### config.mk
export PLATFORM = ihp-sg13g2
export DESIGN_NAME = sign_narrow
export DESIGN_NICKNAME = d
export VERILOG_FILES = /design/src/rtl/sign_narrow.sv
export SDC_FILE = /design/constraint.sdc
export NUM_CORES = 1
export LEC_CHECK = 0
export ABC_AREA = 1
export BUFFER_PORTS_ARGS = -buffer_cell sg13g2_buf_2
export CAP_MARGIN = 25
export CORE_UTILIZATION = 35
export CTS_BUF_LIST = sg13g2_buf_16
export DETAILED_ROUTE_END_ITERATION = 7
export PLACE_DENSITY = 0.6
export SLEW_MARGIN = 20
export SYNTH_ARGS = -nofsm -noshare
export SYNTH_HDL_FRONTEND = slang
export SYNTH_SLANG_ARGS = --single-unit
### constraint.sdc
create_clock -name clk -period 1.7 [get_ports clk]
set_clock_uncertainty 0.1 [all_clocks]
set_input_delay 0.17 -clock clk [delete_from_list [all_inputs] [get_ports clk]]
set_output_delay 0.17 -clock clk [all_outputs]
set_load 0.005 [all_outputs]
### src/rtl/sign_narrow.sv
// rtl/sign_narrow.sv - streaming 9-bit to 8-bit signed narrower with 2-entry FIFO and overflow status
//
// Narrows 9-bit two's-complement divider results to 8 bits. Each accepted word
// is tagged with an overflow flag (bits 8 and 7 differ) and queued in a 2-entry
// FIFO. A sticky overflow flag and a saturating overflow event counter are kept
// for status readout.
//
// Build option: define SIGN_NARROW_SATURATE_EN to clamp overflowing words to
// 0x7F / 0x80 by sign. Without it, overflowing words wrap to in_data[7:0].
//
// Ports:
//   clk         rising-edge clock
//   rst         synchronous active-high reset
//   in_valid    input word valid
//   in_data     9-bit signed input word
//   in_ready    block accepts a word this cycle (decoded from registers only)
//   out_valid   FIFO head holds a word
//   out_data    narrowed 8-bit word at FIFO head
//   out_ovf     head word did not fit in 8 bits
//   out_ready   consumer takes the head word this cycle
//   ovf_clr     synchronous clear of ovf_sticky and ovf_cnt
//   ovf_sticky  an overflowing word was accepted since last clear/reset
//   ovf_cnt     count of accepted overflowing words, saturating at 255

module sign_narrow (
    input  logic       clk,
    input  logic       rst,
    input  logic       in_valid,
    input  logic [8:0] in_data,
    output logic       in_ready,
    output logic       out_valid,
    output logic [7:0] out_data,
    output logic       out_ovf,
    input  logic       out_ready,
    input  logic       ovf_clr,
    output logic       ovf_sticky,
    output logic [7:0] ovf_cnt
);

    // FIFO held as an explicit head register plus one spill register; entry
    // layout is {ovf, data[7:0]}.
    logic [1:0] count;
    logic [8:0] head_q;
    logic [8:0] tail_q;

    logic       push;
    logic       pop;
    logic       in_ovf;
    logic [7:0] in_narrow;
    logic [8:0] in_entry;

    assign in_ovf = in_data[8] ^ in_data[7];

    always_comb begin
        in_narrow = in_data[7:0];
`ifdef SIGN_NARROW_SATURATE_EN
        if (in_ovf) begin
            in_narrow = in_data[8] ? 8'h80 : 8'h7F;
        end
`endif
    end

    assign in_entry  = {in_ovf, in_narrow};

    assign in_ready  = (count != 2'd2);
    assign out_valid = (count != 2'd0);
    assign push      = in_valid && in_ready;
    assign pop       = out_valid && out_ready;

    assign out_data  = head_q[7:0];
    assign out_ovf   = head_q[8];

    always_ff @(posedge clk) begin
        if (rst) begin
            count  <= 2'd0;
            head_q <= 9'd0;
            tail_q <= 9'd0;
        end else begin
            case (count)
                2'd0: begin
                    if (push) begin
                        head_q <= in_entry;
                        count  <= 2'd1;
                    end
                end
                2'd1: begin
                    // Push and pop together: the new word replaces the head.
                    if (push && pop) begin
                        head_q <= in_entry;
                    end else if (push) begin
                        tail_q <= in_entry;
                        count  <= 2'd2;
                    end else if (pop) begin
                        count  <= 2'd0;
                    end
                end
                2'd2: begin
                    // Full: in_ready is low, so only a pop can happen here.
                    if (pop) begin
                        head_q <= tail_q;
                        count  <= 2'd1;
                    end
                end
                default: begin
                    count <= 2'd0;
                end
            endcase
        end
    end

    // Clear takes priority over the stored state but not over a coincident
    // overflowing push, which is counted after the clear.
    always_ff @(posedge clk) begin
        if (rst) begin
            ovf_sticky <= 1'b0;
            ovf_cnt    <= 8'd0;
        end else if (ovf_clr) begin
            ovf_sticky <= push && in_ovf;
            ovf_cnt    <= (push && in_ovf) ? 8'd1 : 8'd0;
        end else if (push && in_ovf) begin
            ovf_sticky <= 1'b1;
            if (ovf_cnt != 8'hFF) begin
                ovf_cnt <= ovf_cnt + 8'd1;
            end
        end
    end

endmodule

==> results of run 1 <==
metal layers:
metal | GRT usage (%) | vias to the layer above
Metal1 | - | 701
Metal2 | 11.62 | 502
Metal3 | 7.971 | 10
Metal4 | 0 | 0
Metal5 | 0 | -
sequential cells by signal, indices dropped and copies added (netlist names):
name,cells
count,2
head_q,9
ovf_cnt,8
ovf_sticky,1
tail_q,9
worst max-delay path, stage by stage (launching register included):
cell	delay [ps]
sg13g2_dfrbpq_1	220
sg13g2_nand3_1	180
sg13g2_nor3_2	160
sg13g2_nand4_1	140
sg13g2_nand2_2	130
sg13g2_nand2_2	130
sg13g2_nand2_2	50
sg13g2_nand2_2	50
sg13g2_nor2_2	40
metrics by stage:
stage / std cells / setup WS [ps]
6_report: 247 / 383.0
5_1_grt: 247 / 268.9
2_1_floorplan: 198 / 560.4
4_1_cts: 247 / 399.8
3_5_place_dp: 235 / 403.9
3_3_place_gp: 235 / 446.2
cell families (layout without fill, tap and decap cells):
logic type / after synthesis / count (layout) / share of synthesized area, %
other: 1 / 29 / 0.2829
AO/OA/AOI/OAI: 59 / 59 / 20.86
buffers and inverters: 33 / 82 / 7.496
flip-flops: 29 / 29 / 55.37
AND/OR/NAND/NOR: 47 / 47 / 15.42
XOR/XNOR: 1 / 1 / 0.5658
placed cells by master (no fill, tap or decap), drive strengths merged:
cell and instances:
buf 50, a21oi 36, inv 32, dfrbpq 29
tiehi 29, o21ai 23, nor2 20, nand2 16
nand3 4, nor3 4, nand3b 1, nand4 1
xor2 1, nand2b 1
final cells by class:
| class | count | area [um^2] |
|---|---|---|
| flip-flops and latches | 29 | 1421 |
| repair buffers | 41 | 357.4 |
| tie cells | 29 | 210.5 |
| clock buffers | 9 | 408.2 |
| multi-input cells | 107 | 945.3 |
| fillers | 437 | 3545 |
| clock inverters | 3 | 16.33 |
| inverters | 29 | 161.5 |
power breakdown:
| group | total [uW] | switching [uW] | internal [uW] |
|---|---|---|---|
| clock | 1030 | 257 | 772 |
| combinational | 113 | 68.0 | 44.5 |
| sequential | 979 | 11.6 | 967 |
worst paths after layout:
path,startpoint,to,slack [ps],cells past startpoint
setup / recovery,ovf_cnt[0],ovf_cnt[0],380,8
hold / removal,out_ready,count[1],40,2
setup reg to reg,ovf_cnt[0],ovf_cnt[0],380,8
hold reg to reg,tail_q[0],tail_q[0],180,2
==> impl_metrics.sql, run 1 <==
INSERT INTO impl_metrics (metric_group, metric, value, unit) VALUES
('outcome', 'outcome', 'finished, final reports clean', ''),
('clock_network', 'clockRootBuffer', 'sg13g2_buf_16', ''),
('routing', 'starting_drc_count_in_detailed_routing', '45', ''),
('finish', 'finish.instance_area', '3520', 'um^2'),
('die', 'num_tap_cells', '0', ''),
('setup_path', 'cp_max_fo', '8', ''),
('clock_network', 'cts_hold_buffers', '0', ''),
('clock_network', 'cts_repair_resize_count', '0', ''),
('timing', 'final.setup.tns', '0', 'ps'),
('grt', 'grt_antenna_before_repair', '0', ''),
('grt', 'gr-total-overflow', '0', ''),
('finish', 'layout-drive-gt1-share', '20.65', '%'),
('routing', 'maxUsedRoutingLayer', 'Metal4', ''),
('timing', 'fanout_violations', '0', ''),
('place', 'dpl_cell_area', '3095', 'um^2'),
('finish', 'layout.core_utilization', '49.82', '%'),
('synth', 'ys_ff_latch', '29', ''),
('worst_hold_path', 'timing.hold.worst.class', 'input port to flip-flop', ''),
('synth', 'synth.top_cell.area_share', '55.37', '%'),
('timing', 'worstMarginPinSlew', '261.1', 'ps'),
('timing', 'rsz0062_at_grt', 'false', ''),
('finish', 'diodes', '0', ''),
('routing', 'route.final.wire_length', '4560', 'um'),
('power_and_ir_drop', 'powerDensity', '602.4', 'nW/um^2'),
('timing', 'fmaxAchievable', '759.3', 'MHz'),
('place', 'place.detailed.hpwl', '3588', 'um'),
('routing', 'drt_pass1_iterations', '4', ''),
('die', 'io-pin-count', '34', ''),
('timing', 'final_period_minus_worst_setup_slack', '1317', 'ps'),
('routing', 'routedWlPerCell', '18.46', 'um'),
('die', 'core_area', '7065', 'um^2'),
('synth', 'synthesis.instances', '170', ''),
('power_and_ir_drop', 'irDropWorstVdd', '3.411', 'mV'),
('clock_network', 'post_cts.repair.setup_buffers', '0', ''),
('timing', 'post-route-period-util', '77.47', '%'),
('clock_network', 'cts.reportedPaths.clkPinSlew', '20', 'ps'),
('routing', 'drt-vias-per-instance', '4.911', ''),
('clock_network', 'cts_tree', 'built', ''),
('clock_network', 'cts.sink_count', '29', ''),
('setup_path', 'critical_path.startpoint_type', 'flip-flop', ''),
('power_and_ir_drop', 'power_leakage', '0.2380', 'uW'),
('routing', 'detail_route.drc_violations', '0', ''),
('synth', 'mappedNetlistArea', '2566', 'um^2'),
('synth', 'synth-seq-area-share', '55.37', '%'),
('clock_network', 'worst_skew_pair_latency', '160', 'ps'),
('timing', 'setup-violations-final', '0', ''),
('synth', 'synth_top_area_cell', 'sg13g2_dfrbpq_1', ''),
('routing', 'route.metal4.wl', '31', 'um'),
('synth', 'syn-mean-instance-area', '15.09', 'um^2'),
('place', 'globalplace.congestion', '0.4695', ''),
('routing', 'dr_wl_metal3', '2050', 'um'),
('routing', 'route.vias.total', '1213', ''),
('timing', 'timing_hold_violations_final', '0', ''),
('clock_network', 'clock_path_buffers', '2', ''),
('synth', 'synth.top_cells.by_area', 'sg13g2_dfrbpq_1, sg13g2_a21oi_1, sg13g2_o21ai_1', ''),
('grt', 'first_global_vias', '1259', ''),
('grt', 'grt_max_degree', '9', ''),
('grt', 'wire_length_of_the_first_global_routing_pass', '7452', 'um'),
('job', 'maximum_capacitance_violations', '0', ''),
('clock_network', 'cts.htree.levels', '3', ''),
('synth', 'synth_most_common_cell', 'sg13g2_a21oi_1', ''),
('routing', 'length_of_routed_wiring_on_metal2', '2478', 'um'),
('die', 'die_area', '14550', 'um^2'),
('setup_path', 'crit_arrival', '1260', 'ps'),
('finish', 'finish.net_count', '260', ''),
('die', 'chipWidth', '120.6', 'um'),
('power_and_ir_drop', 'totalPowerFinal', '2120', 'uW'),
('synth', 'synth_cell_type_count', '19', ''),
('timing', 'relSlewSlack', '89.59', '%'),
('synth', 'synthFlopType', 'sg13g2_dfrbpq_1', ''),
('setup_path', 'worst-setup-path-type', 'flip-flop to flip-flop', ''),
('timing', 'drv_slew', '0', ''),
('finish', 'relative_area_change_from_synthesis_to_final_layout', '37.20', '%'),
('routing', 'route.antenna.remaining_nets', '0', ''),
('setup_path', 'worstSetupEndpointType', 'flip-flop', ''),
('synth', 'ys_warn_count', '1', ''),
('die', 'chipHeight', '120.6', 'um'),
('grt', 'grt_use_total', '4.798', '%'),
('setup_path', 'worstPathRequired', '1640', 'ps'),
('timing', 'final_worst_hold_slack', '37.91', 'ps'),
('clock_network', 'tritoncts.num_buffers', '9', ''),
('die', 'initial_core_util', '36.31', '%'),
('die', 'fp-row-count', '22', ''),
('place', 'place.port_buffers', '33', ''),
('synth', 'synth.top_cells.by_count', 'sg13g2_a21oi_1, sg13g2_dfrbpq_1, sg13g2_inv_1', '');
Power figures use the tool's default switching activity.
==> run 2: changes to the inputs <==
==> constraint.sdc (replaced) <==
create_clock -name clk -period 1.35 [get_ports clk]
set_clock_uncertainty 0.1 [all_clocks]
set_input_delay 0.135 -clock clk [delete_from_list [all_inputs] [get_ports clk]]
set_output_delay 0.135 -clock clk [all_outputs]
set_load 0.005 [all_outputs]
==> run 2 against run 1 <==
  * Non-clock buffer count rose by 2
  * Register-to-register slack got worse by 280 ps
  * Critical path depth did not move
  * Die area did not move
  * First-iteration DRC count rose by 40%
  * Clock power rose by 25%
  * Sequential power rose by 26%
  * Sequential share of layout area fell by 0.33 points
  * Flip-flop and latch count did not move
==> impl_metrics.sql, run 2 (synthesis gave the netlist of run 1 again) <==
INSERT INTO impl_metrics (metric_group, metric, value, unit) VALUES
('setup_path', 'timing.critical_path.cells', 'nand3_1, nor3_2, nand4_1, nand2_2, nand2_2, nand2_2, nand2_2, nor2_2', ''),
('setup_path', 'cp_top_family', 'simple AND/OR/NAND/NOR gates', ''),
('routing', 'route.vias.total', '1216', ''),
('worst_hold_path', 'timing.hold.worst.class', 'input port to flip-flop', ''),
('timing', 'timing_hold_violations_final', '0', ''),
('power_and_ir_drop', 'power_leakage', '0.2375', 'uW'),
('timing', 'final.setup.tns', '0', 'ps'),
('setup_path', 'cp.buffers_inverters', '0', ''),
('routing', 'detail_route.drc_violations', '0', ''),
('setup_path', 'cp_max_fo', '8', ''),
('place', 'dp.cells', '236', ''),
('clock_network', 'cts_hold_buffers', '0', ''),
('timing', 'fanout_violations', '0', ''),
('setup_path', 'cpPeakStageDelay', '220', 'ps'),
('die', 'fp-row-count', '22', ''),
('clock_network', 'worst_skew_pair_latency', '160', 'ps'),
('grt', 'gr-total-overflow', '0', ''),
('setup_path', 'timing.critical_path.slowest_stage_cell', 'sg13g2_dfrbpq_1', ''),
('finish', 'layout-drive-gt1-share', '22.09', '%'),
('clock_network', 'clock_path_buffers', '2', ''),
('place', 'globalplace.congestion', '0.4698', ''),
('timing', 'drv_slew', '0', ''),
('grt', 'grt_max_degree', '9', ''),
('die', 'num_tap_cells', '0', ''),
('die', 'core_area', '7065', 'um^2'),
('routing', 'starting_drc_count_in_detailed_routing', '63', ''),
('job', 'maximum_capacitance_violations', '0', ''),
('clock_network', 'tritoncts.num_buffers', '9', ''),
('clock_network', 'clockRootBuffer', 'sg13g2_buf_16', ''),
('power_and_ir_drop', 'irDropWorstVdd', '4.275', 'mV'),
('setup_path', 'worst-setup-path-type', 'flip-flop to flip-flop', ''),
('routing', 'route.antenna.remaining_nets', '0', ''),
('finish', 'final-instance-count-excl-fill', '249', ''),
('setup_path', 'worstPathRequired', '1290', 'ps'),
('routing', 'routedWlPerCell', '18.00', 'um'),
('place', 'place.detailed.hpwl', '3525', 'um'),
('routing', 'route.final.wire_length', '4482', 'um'),
('die', 'initial_core_util', '36.31', '%'),
('setup_path', 'cp_common_cell', 'sg13g2_nand2_2', ''),
('outcome', 'outcome', 'finished, final reports clean', ''),
('timing', 'relSlewSlack', '90.62', '%'),
('clock_network', 'cts_tree', 'built', ''),
('timing', 'fmaxAchievable', '799.7', 'MHz'),
('place', 'pre_cts_ws', '109.1', 'ps'),
('place', 'place.port_buffers', '33', ''),
('finish', 'diodes', '0', ''),
('grt', 'grt_antenna_before_repair', '0', ''),
('finish', 'largestRegisters', 'head_q x9, tail_q x9, ovf_cnt x8', ''),
('timing', 'rsz0062_at_grt', 'false', ''),
('routing', 'drt_pass1_iterations', '4', ''),
('clock_network', 'cts.htree.levels', '3', ''),
('timing', 'setup-violations-final', '0', ''),
('clock_network', 'cts.reportedPaths.clkPinSlew', '20', 'ps'),
('power_and_ir_drop', 'powerDensity', '751.5', 'nW/um^2'),
('timing', 'final.setup.worst_slack', '99.45', 'ps'),
('setup_path', 'worstSetupEndpointType', 'flip-flop', ''),
('setup_path', 'crit_arrival', '1190', 'ps'),
('grt', 'first_global_vias', '1240', ''),
('die', 'chipWidth', '120.6', 'um'),
('die', 'chipHeight', '120.6', 'um'),
('grt', 'grt_use_total', '4.662', '%'),
('finish', 'finish.instance_area', '3549', 'um^2'),
('die', 'io-pin-count', '34', ''),
('timing', 'worstMarginPinSlew', '235.2', 'ps'),
('clock_network', 'cts.sink_count', '29', ''),
('timing', 'final_period_minus_worst_setup_slack', '1251', 'ps'),
('timing', 'post-route-period-util', '92.63', '%'),
('finish', 'relative_area_change_from_synthesis_to_final_layout', '38.33', '%'),
('finish', 'most_frequent_cells_in_the_layout', 'sg13g2_a21oi_1, sg13g2_buf_2, sg13g2_inv_1', ''),
('finish', 'layout.cells.most_common', 'sg13g2_a21oi_1', ''),
('setup_path', 'critical_path.startpoint_type', 'flip-flop', ''),
('routing', 'drt-vias-per-instance', '4.884', ''),
('die', 'die_area', '14550', 'um^2'),
('grt', 'wire_length_of_the_first_global_routing_pass', '7243', 'um'),
('place', 'dpl_cell_area', '3112', 'um^2'),
('finish', 'finish.net_count', '262', '');
run 2: cell types whose count changed in the layout (fill, tap and decap cells not counted):
cell and change:
sg13g2_buf_1 -1, sg13g2_nor2_1 -1, sg13g2_buf_4 +1, sg13g2_nor2_2 +1, sg13g2_buf_2 +2
run 2: through the flow:
step           utilization (%)  power [uW]  hold WS, ps
3_5_place_dp             44.04        1384        171.6
3_3_place_gp             44.04        1384        172.9
4_1_cts                  50.05        2684        3.026
6_report                 50.23        2667        13.13
5_1_grt                  50.23        2746      0.03381
2_1_floorplan                -        1318        87.72
run 2: what timing repair did:
action	4_1_cts	5_1_grt
setup buffers	0	1
gates resized for setup	0	2
endpoints found under the setup margin	0	5
run 2: path summary, 6_finish.rpt:
path,from,endpoint,slack [ps],depth (start not counted)
hold / removal,out_ready,count[1],10,2
hold reg to reg,tail_q[8],tail_q[8],180,2
setup reg to reg,ovf_cnt[1],ovf_cnt[0],100,8
setup / recovery,ovf_cnt[1],ovf_cnt[0],100,8
run 2: cell type report:
class                      count  area (um^2)
fill                         433         3516
inverter                      29        161.5
clock buffer                   9        408.2
sequential                    29         1421
multi-input combinational    107        948.9
tie                           29        210.5
timing repair buffer          43        382.8
clock inverter                 3        16.33
run 2: power breakdown:
group          switching, uW  internal [uW]
clock                    318            972
combinational           86.4           57.5
sequential              14.8           1220
run 2: layer usage:
layer   GRT usage, %  part of all wire (%)  vias up  wire length, um
Metal3         7.393                    44       11             1994
Metal2         11.75                    55      496             2449
Metal5             0                     0        -                0
Metal1             -                     -      709                -
Metal4             0                  0.87        0               39
